$ cat src/rtl/stdp_pkg.sv
// Shared types and constants for the STDP pair scheduler.
// The update payload struct uses index fields wide enough for any supported neuron count.
package stdp_pkg;

    localparam int DT_W           = 6;
    localparam int HIST_W_DEFAULT = 16;
    localparam int IDX_MAX_W      = 8;
    localparam int PERF_W         = 16;

    typedef enum logic [2:0] {
        IDLE,
        READ,
        LATCH,
        EVAL,
        ISSUE,
        DONE
    } state_t;

    typedef struct packed {
        logic [IDX_MAX_W-1:0]   pre;
        logic [IDX_MAX_W-1:0]   post;
        logic signed [DT_W-1:0] dt;
    } upd_payload_t;

    function automatic logic [PERF_W-1:0] sat_inc(input logic [PERF_W-1:0] value);
        return (value == {PERF_W{1'b1}}) ? value : value + PERF_W'(1);
    endfunction

endpackage

$ cat src/rtl/stdp_pair_counter.sv
// Nested (pre inner, post outer) index counter for the STDP pair scan.
module stdp_pair_counter #(
    parameter int N_PRE   = 4,
    parameter int N_POST  = 4,
    parameter int PRE_AW  = (N_PRE  > 1) ? $clog2(N_PRE)  : 1,
    parameter int POST_AW = (N_POST > 1) ? $clog2(N_POST) : 1
) (
    input  logic               clk,
    input  logic               reset,
    input  logic               clear,
    input  logic               advance,
    output logic [PRE_AW-1:0]  pre_idx,
    output logic [POST_AW-1:0] post_idx,
    output logic               last
);

    localparam logic [PRE_AW-1:0]  PRE_LAST  = PRE_AW'(N_PRE - 1);
    localparam logic [POST_AW-1:0] POST_LAST = POST_AW'(N_POST - 1);

    logic pre_wrap;
    logic post_wrap;

    assign pre_wrap  = (pre_idx == PRE_LAST);
    assign post_wrap = (post_idx == POST_LAST);
    assign last      = pre_wrap && post_wrap;

    // Post only moves when pre wraps; the full wrap back to (0,0) is harmless since the FSM stops there.
    always_ff @(posedge clk or negedge reset) begin
        if (!reset) begin
            pre_idx  <= '0;
            post_idx <= '0;
        end else if (clear) begin
            pre_idx  <= '0;
            post_idx <= '0;
        end else if (advance) begin
            if (pre_wrap) begin
                pre_idx  <= '0;
                post_idx <= post_wrap ? '0 : post_idx + POST_AW'(1);
            end else begin
                pre_idx <= pre_idx + PRE_AW'(1);
            end
        end
    end

endmodule

$ cat src/rtl/stdp_pair_scheduler.sv
// Per-timestep scan over all (pre, post) synapse pairs, issuing non-zero dt as update requests.
// Optional STDP_PERF_CNT_EN adds saturating upd_count / pair_count outputs.
module stdp_pair_scheduler
    import stdp_pkg::*;
#(
    parameter int N_PRE   = 4,
    parameter int N_POST  = 4,
    parameter int HIST_W  = HIST_W_DEFAULT,
    parameter int PRE_AW  = (N_PRE  > 1) ? $clog2(N_PRE)  : 1,
    parameter int POST_AW = (N_POST > 1) ? $clog2(N_POST) : 1
) (
    input  logic                   clk,
    input  logic                   reset,
    input  logic                   start,
    input  logic                   abort,
    output logic                   busy,
    output logic                   done,
    output logic                   hist_rd_en,
    output logic [PRE_AW-1:0]      pre_addr,
    output logic [POST_AW-1:0]     post_addr,
    input  logic [HIST_W-1:0]      pre_data,
    input  logic [HIST_W-1:0]      post_data,
    output logic [HIST_W-1:0]      dif_pre,
    output logic [HIST_W-1:0]      dif_post,
    input  logic signed [DT_W-1:0] dif_dt,
    output logic                   upd_valid,
    input  logic                   upd_ready,
    output logic [PRE_AW-1:0]      upd_pre,
    output logic [POST_AW-1:0]     upd_post,
    output logic signed [DT_W-1:0] upd_dt
`ifdef STDP_PERF_CNT_EN
    ,
    output logic [PERF_W-1:0]      upd_count,
    output logic [PERF_W-1:0]      pair_count
`endif
);

    state_t             state;
    logic               start_ok;
    logic               dt_nonzero;
    logic               handshake;
    logic               advance;
    logic               last;
    logic [PRE_AW-1:0]  pre_idx;
    logic [POST_AW-1:0] post_idx;

    assign start_ok   = (state == IDLE) && start && !abort;
    assign dt_nonzero = (dif_dt != '0);
    assign handshake  = (state == ISSUE) && upd_ready && !abort;
    assign advance    = !abort && (((state == EVAL) && !dt_nonzero) || handshake);

    assign pre_addr  = pre_idx;
    assign post_addr = post_idx;

    stdp_pair_counter #(
        .N_PRE   (N_PRE),
        .N_POST  (N_POST),
        .PRE_AW  (PRE_AW),
        .POST_AW (POST_AW)
    ) u_counter (
        .clk      (clk),
        .reset    (reset),
        .clear    (start_ok),
        .advance  (advance),
        .pre_idx  (pre_idx),
        .post_idx (post_idx),
        .last     (last)
    );

    // hist_rd_en and done are single-cycle strobes, so they default low every cycle.
    always_ff @(posedge clk or negedge reset) begin
        if (!reset) begin
            state      <= IDLE;
            busy       <= 1'b0;
            done       <= 1'b0;
            hist_rd_en <= 1'b0;
            dif_pre    <= '0;
            dif_post   <= '0;
            upd_valid  <= 1'b0;
            upd_pre    <= '0;
            upd_post   <= '0;
            upd_dt     <= '0;
        end else begin
            done       <= 1'b0;
            hist_rd_en <= 1'b0;
            if (abort && (state != IDLE)) begin
                state     <= IDLE;
                busy      <= 1'b0;
                upd_valid <= 1'b0;
            end else begin
                case (state)
                    IDLE: begin
                        if (start_ok) begin
                            state      <= READ;
                            busy       <= 1'b1;
                            hist_rd_en <= 1'b1;
                        end
                    end
                    READ: begin
                        state <= LATCH;
                    end
                    LATCH: begin
                        dif_pre  <= pre_data;
                        dif_post <= post_data;
                        state    <= EVAL;
                    end
                    EVAL: begin
                        if (dt_nonzero) begin
                            upd_pre   <= pre_idx;
                            upd_post  <= post_idx;
                            upd_dt    <= dif_dt;
                            upd_valid <= 1'b1;
                            state     <= ISSUE;
                        end
                    end
                    ISSUE: begin
                        if (handshake) begin
                            upd_valid <= 1'b0;
                        end
                    end
                    DONE: begin
                        state <= IDLE;
                    end
                    default: begin
                        state <= IDLE;
                        busy  <= 1'b0;
                    end
                endcase

                // Leaving a pair: either finish the scan or go read the next pair.
                if (advance) begin
                    if (last) begin
                        state <= DONE;
                        busy  <= 1'b0;
                        done  <= 1'b1;
                    end else begin
                        state      <= READ;
                        hist_rd_en <= 1'b1;
                    end
                end
            end
        end
    end

`ifdef STDP_PERF_CNT_EN
    // Counters restart on an accepted start and keep their values once the scan ends.
    always_ff @(posedge clk or negedge reset) begin
        if (!reset) begin
            upd_count  <= '0;
            pair_count <= '0;
        end else if (start_ok) begin
            upd_count  <= '0;
            pair_count <= '0;
        end else begin
            if (handshake) begin
                upd_count <= sat_inc(upd_count);
            end
            if (advance) begin
                pair_count <= sat_inc(pair_count);
            end
        end
    end
`endif

endmodule

$ cat config.mk
export PLATFORM = asap7
export DESIGN_NAME = stdp_pair_scheduler
export DESIGN_NICKNAME = d
export VERILOG_FILES = /design/src/rtl/stdp_pkg.sv /design/src/rtl/stdp_pair_counter.sv /design/src/rtl/stdp_pair_scheduler.sv
export SDC_FILE = /design/constraint.sdc
export NUM_CORES = 1
export LEC_CHECK = 0
export BUFFER_PORTS_ARGS = -buffer_cell BUFx2_ASAP7_75t_R
export CELL_PAD_IN_SITES_DETAIL_PLACEMENT = 0
export CELL_PAD_IN_SITES_GLOBAL_PLACEMENT = 1
export CORE_AREA = 3 3 12.8 13
export CORNER = BC
export DETAILED_ROUTE_END_ITERATION = 12
export DIE_AREA = 0 0 15.8 16
export HOLD_SLACK_MARGIN = 2.0
export PLACE_DENSITY = 0.8
export SLEW_MARGIN = 20
export SYNTH_ARGS = -nofsm -noshare
export SYNTH_HDL_FRONTEND = slang
export SYNTH_HIERARCHICAL = 1
export SYNTH_MINIMUM_KEEP_SIZE = 0
export SYNTH_SLANG_ARGS = --single-unit
$ cat constraint.sdc
# times in ps, capacitances in fF
create_clock -name clk -period 200 [get_ports clk]
set_input_delay 10 -clock clk [delete_from_list [all_inputs] [get_ports clk]]
set_output_delay 10 -clock clk [all_outputs]
set_load 1 [all_outputs]
==> results of run 1 <==
-- layer usage --
metal	wire [um]	vias up	global-route usage
M1	-	1243	-
M2	361	1651	0.0964
M3	424	161	0.0857
M4	148	54	0.0319
M5	79	0	0.0230
M6	0	0	0
M7	0	-	0
-- registers in the layout, indices dropped and copies added (netlist names) --
signal,count
upd_pre,2
upd_post,2
hist_rd_en,1
u_counter/pre_idx,2
dif_post,16
state,3
upd_valid,1
u_counter/post_idx,2
done,1
busy,1
upd_dt,6
dif_pre,16
-- worst max path at each step --
stage,end,slack [ps],depth (start not counted)
4_1_cts,u_counter/post_idx[1],7,5
5_1_grt,u_counter/post_idx[1],2,5
3_5_place_dp,u_counter/post_idx[1],2,5
2_1_floorplan,u_counter/post_idx[1],18,7
3_3_place_gp,u_counter/post_idx[1],5,5
6_report,u_counter/post_idx[1],8,5
-- power by group --
part           switching [mW]  total, mW  internal [mW]
Clock                   0.123      0.189         0.0662
Sequential              0.118      0.727          0.609
Combinational           0.388      0.936          0.547
-- kinds of logic (layout without fill, tap and decap cells) --
kind of cell / after synthesis / count (layout) / share of synthesized area
buf+inv: 71 / 278 / 0.119
simple gates: 65 / 65 / 0.157
compound gates: 61 / 61 / 0.171
flops: 53 / 53 / 0.542
other cells: 2 / 53 / 0.00236
xor+xnor: 2 / 2 / 0.00865
-- layout by cell type, fill, tap and decap left out, drive strengths merged, types with 3 or more instances in the layout --
master | synthesis | routed
DFFASRHQN | 53 | 53
AND2 | 6 | 6
INV | 59 | 60
AO21 | 46 | 46
BUF | 12 | 218
OA21 | 5 | 5
OR3 | 3 | 3
NAND2 | 3 | 3
TIEHI | 2 | 53
OA211 | 3 | 3
NOR2 | 37 | 37
AND3 | 10 | 10
-- stage by stage --
step,instance area (um^2),power [mW],cells
after detailed placement,47.1,1.57,465
after CTS,54.6,1.86,566
final,55.9,1.85,584
after floorplan,39.3,1.33,305
after global placement,47.1,1.56,465
after global routing,55.9,1.94,584
-- worst reg2reg max path: stages (launching register included) --
cell and delay [ps]:
DFFASRHQNx1 58, AND3x1 28, AND3x1 23, AO21x1 28, AND4x1 27, OA21x2 16
-- final cells by class --
type	instances	area (um^2)	area share
Clock buffer	7	0.612	0.0110
Clock inverter	1	0.0729	0.00130
Inverter	59	2.64	0.0472
Multi-Input combinational cell	128	12.5	0.224
Sequential cell	53	20.1	0.359
Tap cell	72	2.10	0.0375
Tie cell	53	2.32	0.0415
Timing Repair Buffer	211	15.6	0.278
-- repair_timing --
item	CTS	global route
hold buffers	92	18
setup buffers	1	0
hold endpoints to repair	56	20
setup endpoints to repair	5	0
==> summary.txt, run 1 <==
Logic synthesis
  – Ys async rst share: 1.00
  – Main flop type after synthesis: DFFASRHQNx1
  – Synth Instances: around 250
  – Yosys top cell area share: 0.542
  – Top cells by area, synth: DFFASRHQNx1, AO21x2, NOR2x1
  – Yosys reg bits: 53
  – Cell area after synthesis: between 30 and 40 um^2
  – Sequential fraction of the synthesis area: 0.542
  – Synth area leader: DFFASRHQNx1
  – Commonest cells post-synth: INVx1, DFFASRHQNx1, NOR2x1
  – Most common cell in the synthesized netlist: INVx1
  – Ys Warns: 33
  – Syn Area/Cell: about 0.15 um^2
  – Number of distinct library cells after synthesis: 32

Timing
  – Fin crit period: 192 ps
  – Final period util: 0.961
  – Post-route setup TNS: 0 ps
  – Setup Viol. Count Final: 0
  – Max-slew headroom: 0.683
  – Final hold vios: 0
  – Final Skew: 4.27 ps
  – RSZ-0062 raised after global routing: no
  – Tightest Pin Transition: ~100 ps
  – Hold slack: 4.25 ps
  – Fin worst setup slack: around 7.7 ps
  – Maximum clock frequency: ~5.2 GHz
  – Max Slew Vio Count: 0

GRT
  – Largest net degree at the start of global routing: 40
  – First-pass GRT wire length: 1570 um
  – GRT overflow: 0
  – Total Routing Usage GR: 0.0479
  – Vias in the first global route: 3,009

Placed design
  – GPL Wtd Cong: 0.515
  – Place WS: 2.13 ps
  – Hpwl dp: 744 um
  – Count of input and output buffers: 92

Layout
  – Fin util: 0.589
  – Fill cells: 533
  – NumNets Final: 554
  – Share of cells above drive strength 1: 0.541
  – Ant diodes: 0
  – P&R area growth vs syn: 50.7%

Clock tree
  – Latest clock arrival within the worst-skew pair: 42 ps
  – Total CTS buffers: 5
  – # resized after CTS: 0
  – Clock Pin Slew Worst Setup and Hold Paths: ~33 ps
  – Root Driver: BUFx2
  – Sink Count: 53
  – Depth of the CTS H-tree: 2
  – CTS max path bufs: 2
  – TritonCTS clock tree: built

Power and ir drop
  – Power density over cell area: 33,100 nW/um^2
  – Peak ir drop on the vdd network: 9.41 mV
  – Leak: 26.1 nW

Route
  – WL/cell: 1.74 um
  – Routed Antenna Nets: 0
  – Via count: 3,109
  – First DRT Iteration DRCs: 57
  – Post-Route WL: 1010 um
  – Number of remaining DRC errors: 0
  – Vias per inst: 5.32
  – Pre-antenna DRT Iters: 4

Worst setup path
  – Crit-path slowest cell: DFFASRHQNx1
  – Crit path from: state[0]
  – CP max stage delay: 58 ps
  – Critical path buffer and inverter count: 0
  – Crit. End Element: register
  – Crit-path leading delay family: simple AND/OR/NAND/NOR gates
  – CP Class: reg -> reg
  – Crit path DAT: 222 ps
  – Critical Path Most Common Cell: AND3x1
  – Data required, critical path: 230 ps
  – Worst-path maximum fanout: 7
  – Worst Reg-to-Reg Cells: 5
  – Critical path launch point type: register
  – Critical R2R Launch: state[0]
  – Crit-path cells: AND3x1 -> AND3x1 -> AO21x1 -> AND4x1 -> OA21x2
  – Reg-to-reg critical path endpoint: u_counter/post_idx[1]
  – Reg2reg setup slack: 8 ps

Floorplanning
  – Core area: around 95 um^2
  – Die width: 15.8 um
  – I/O pins: 93
  – Die area: 253 um^2
  – Die Height: around 16 um
  – Initial core utilization: 0.390
  – Row Count: 36

Hold path
  – Worst Hold Class: in -> reg
  – Worst Hold End: dif_pre[14]
  – WHS Path Cells: 4
  – Min-delay src: pre_data[14]

Outcome
  – Status: finished clean

Job
  – Max-cap violation count: 0
(Power assumes the default switching activity.)
==> inputs of run 2 (changes only) <==
--- a/config.mk
+++ b/config.mk
@@ -12,6 +12,7 @@
 export CORNER = BC
 export DETAILED_ROUTE_END_ITERATION = 12
 export DIE_AREA = 0 0 15.8 16
+export GPL_TIMING_DRIVEN = 0
 export HOLD_SLACK_MARGIN = 2.0
 export PLACE_DENSITY = 0.8
 export SLEW_MARGIN = 20
==> constraint.sdc (replaced) <==
# times in ps, capacitances in fF
create_clock -name clk -period 180 [get_ports clk]
set_input_delay 9 -clock clk [delete_from_list [all_inputs] [get_ports clk]]
set_output_delay 9 -clock clk [all_outputs]
set_load 1 [all_outputs]
==> run 2 against run 1 <==
The flow now finishes with violations (setup timing). Via count increased by 2.4%. Power increased by 13%. Clock skew about the same. Sequential power increased by 9.9%. Highest routed layer unchanged.
==> summary.txt, run 2 (synthesis results as in run 1) <==
Outcome
  – Status: complete, but fails checks (was finished clean)
  – Failing checks: setup timing

Power and ir drop
  – Leak: 29.3 nW (was 26.1 nW)
  – Peak ir drop on the vdd network: 10.2 mV (was 9.41 mV)
  – Power density over cell area: 35,800 nW/um^2 (was 33,100 nW/um^2)

Floorplanning
  – Die width: 15.8 um (unchanged)
  – Initial core utilization: 0.390 (unchanged)
  – Row Count: 36 (unchanged)
  – Die area: 253 um^2 (unchanged)
  – I/O pins: 93 (unchanged)
  – Die Height: 16 um (unchanged)
  – Core area: 95.0 um^2 (unchanged)

GRT
  – Largest net degree at the start of global routing: 54 (was 40)
  – Vias in the first global route: 3,014 (was 3,009)
  – GRT overflow: 0 (unchanged)
  – Total Routing Usage GR: 0.0484 (was 0.0479)
  – First-pass GRT wire length: 1590 um (was 1570 um)

Clock tree
  – Latest clock arrival within the worst-skew pair: 43 ps (was 42 ps)
  – Clock Pin Slew Worst Setup and Hold Paths: 37 ps (was 33 ps)
  – Sink Count: 53 (unchanged)
  – CTS max path bufs: 2 (unchanged)
  – Total CTS buffers: 5 (unchanged)
  – Depth of the CTS H-tree: 2 (unchanged)
  – Root Driver: BUFx2 (unchanged)
  – TritonCTS clock tree: built (unchanged)

Worst setup path
  – CP Class: reg -> reg (unchanged)
  – Worst-path maximum fanout: 7 (unchanged)
  – Data required, critical path: 211 ps (was 230 ps)
  – CP max stage delay: 48 ps (was 58 ps)
  – Crit. End Element: register (unchanged)
  – Crit-path cells: BUFx6f -> NOR2x1 -> AND3x4 -> AO21x1 -> BUFx6f -> INVx1 -> OA21x2 -> OA21x2 (was AND3x1 -> AND3x1 -> AO21x1 -> AND4x1 -> OA21x2)
  – Critical path launch point type: register (unchanged)
  – Crit-path slowest cell: DFFASRHQNx1 (unchanged)
  – Crit path DAT: 213 ps (was 222 ps)

Placed design
  – Cells after DPL: 469 (was 465)
  – Hpwl dp: 736 um (was 744 um)
  – Count of input and output buffers: 92 (unchanged)
  – GPL Wtd Cong: 0.516 (was 0.515)

Job
  – Max-cap violation count: 0 (unchanged)

Layout
  – Share of cells above drive strength 1: 0.554 (was 0.541)
  – P&R area growth vs syn: 57.5% (was 50.7%)
  – Fin util: 0.615 (was 0.589)
  – Most frequent cells in the layout: BUFx2, INVx1, DFFASRHQNx1, TIEHIx1, NOR2x1 (unchanged)
  – Top Registers: dif_post x16, dif_pre x16, upd_dt x6 (unchanged)
  – Most common cell after layout, fill and taps aside: BUFx2 (unchanged)
  – Layout Cells excl Fill: 599 (was 584)
  – NumNets Final: 569 (was 554)
  – Ant diodes: 0 (unchanged)

Hold path
  – Worst Hold Class: in -> async (was in -> reg)

Timing
  – Setup Viol. Count Final: 5 (was 0)
  – Fin worst setup slack: -2.31 ps (was 7.73 ps)
  – RSZ-0062 raised after global routing: yes (was no)
  – Final hold vios: 0 (unchanged)
  – Max-slew headroom: 0.453 (was 0.683)
  – Max Slew Vio Count: 0 (unchanged)
  – Final period util: 1.01 (was 0.961)
  – Fin crit period: 182 ps (was 192 ps)
  – Tightest Pin Transition: 175 ps (was 102 ps)
  – Final Skew: 4.22 ps (was 4.27 ps)
  – Maximum clock frequency: 5.49 GHz (was 5.20 GHz)

Route
  – Vias per inst: 5.31 (was 5.32)
  – Post-Route WL: 1030 um (was 1010 um)
  – WL/cell: 1.72 um (was 1.74 um)
  – Via count: 3,183 (was 3,109)
  – Number of remaining DRC errors: 0 (unchanged)
  – Pre-antenna DRT Iters: 4 (unchanged)
  – First DRT Iteration DRCs: 46 (was 57)
  – Routed Antenna Nets: 0 (unchanged)
run 2: metal layers:
| metal | wire length [um] | share of wire | global-route usage | vias up |
|---|---|---|---|---|
| M1 | - | - | - | 1273 |
| M2 | 379 | 0.37 | 0.103 | 1675 |
| M3 | 440 | 0.43 | 0.0851 | 183 |
| M4 | 132 | 0.13 | 0.0276 | 52 |
| M5 | 80 | 0.078 | 0.0234 | 0 |
| M6 | 0 | 0 | 0 | 0 |
| M7 | 0 | 0 | 0 | - |
run 2: power breakdown:
group / internal [mW] / switching, mW / total [mW] / leakage, nW
clock: 0.0533 / 0.146 / 0.200 / 0.391
sequential: 0.677 / 0.121 / 0.799 / 5.94
combinational: 0.645 / 0.448 / 1.09 / 23.0
run 2: final timing paths:
| path | startpoint | endpoint | slack, ps | depth (start not counted) |
|---|---|---|---|---|
| min in group clk | abort | state[1] | 4 | 4 |
| setup / recovery | state[1] | u_counter/post_idx[1] | -2 | 8 |
| hold / removal | reset | dif_pre[1] | 4 | 2 |
| max in group asynchronous | reset | state[2] | 135 | 2 |
| hold reg to reg | upd_dt[4] | upd_dt[4] | 49 | 2 |
| setup reg to reg | state[1] | u_counter/post_idx[1] | -2 | 8 |
run 2: metrics by stage:
stage | power (mW) | setup slack [ps] | hold slack [ps] | TNS (ps) | area (um^2)
floorplan | 1.49 | 0.161 | -7.90 | 0 | 39.5
global placement | 1.79 | -5.37 | 24.1 | -7.79 | 48.3
detailed placement | 1.80 | -6.36 | 24.2 | -9.01 | 48.3
CTS | 2.09 | -1.55 | -0.471 | -2.73 | 57.3
global route | 2.19 | -6.92 | 4.15 | -106 | 58.4
finish | 2.09 | -2.31 | 3.73 | -2.83 | 58.4
run 2: critical path: cells and delay by family (launching register included):
family / cells / cell delay, ps
buf+inv: 3 / 38
flops: 1 / 48
simple gates: 2 / 33
compound gates: 3 / 49
run 2: final cells by class:
cell class | instances | area [um^2]
Fill cell | 527 | 36.6
Sequential cell | 53 | 20.1
Timing Repair Buffer | 214 | 15.7
Multi-Input combinational cell | 128 | 12.7
Inverter | 59 | 2.64
Tie cell | 53 | 2.32
Buffer | 12 | 2.22
Tap cell | 72 | 2.10
Clock buffer | 6 | 0.437
Clock inverter | 2 | 0.175
run 2: repair_timing:
| action | in CTS | in global routing |
|---|---|---|
| endpoints found under the setup margin | 4 | 38 |
| hold endpoints to repair | 74 | 11 |
| hold buffers | 101 | 11 |
| gates resized for setup | 8 | 1 |
| setup buffers | 7 | 3 |
| pin swaps | 2 | 3 |
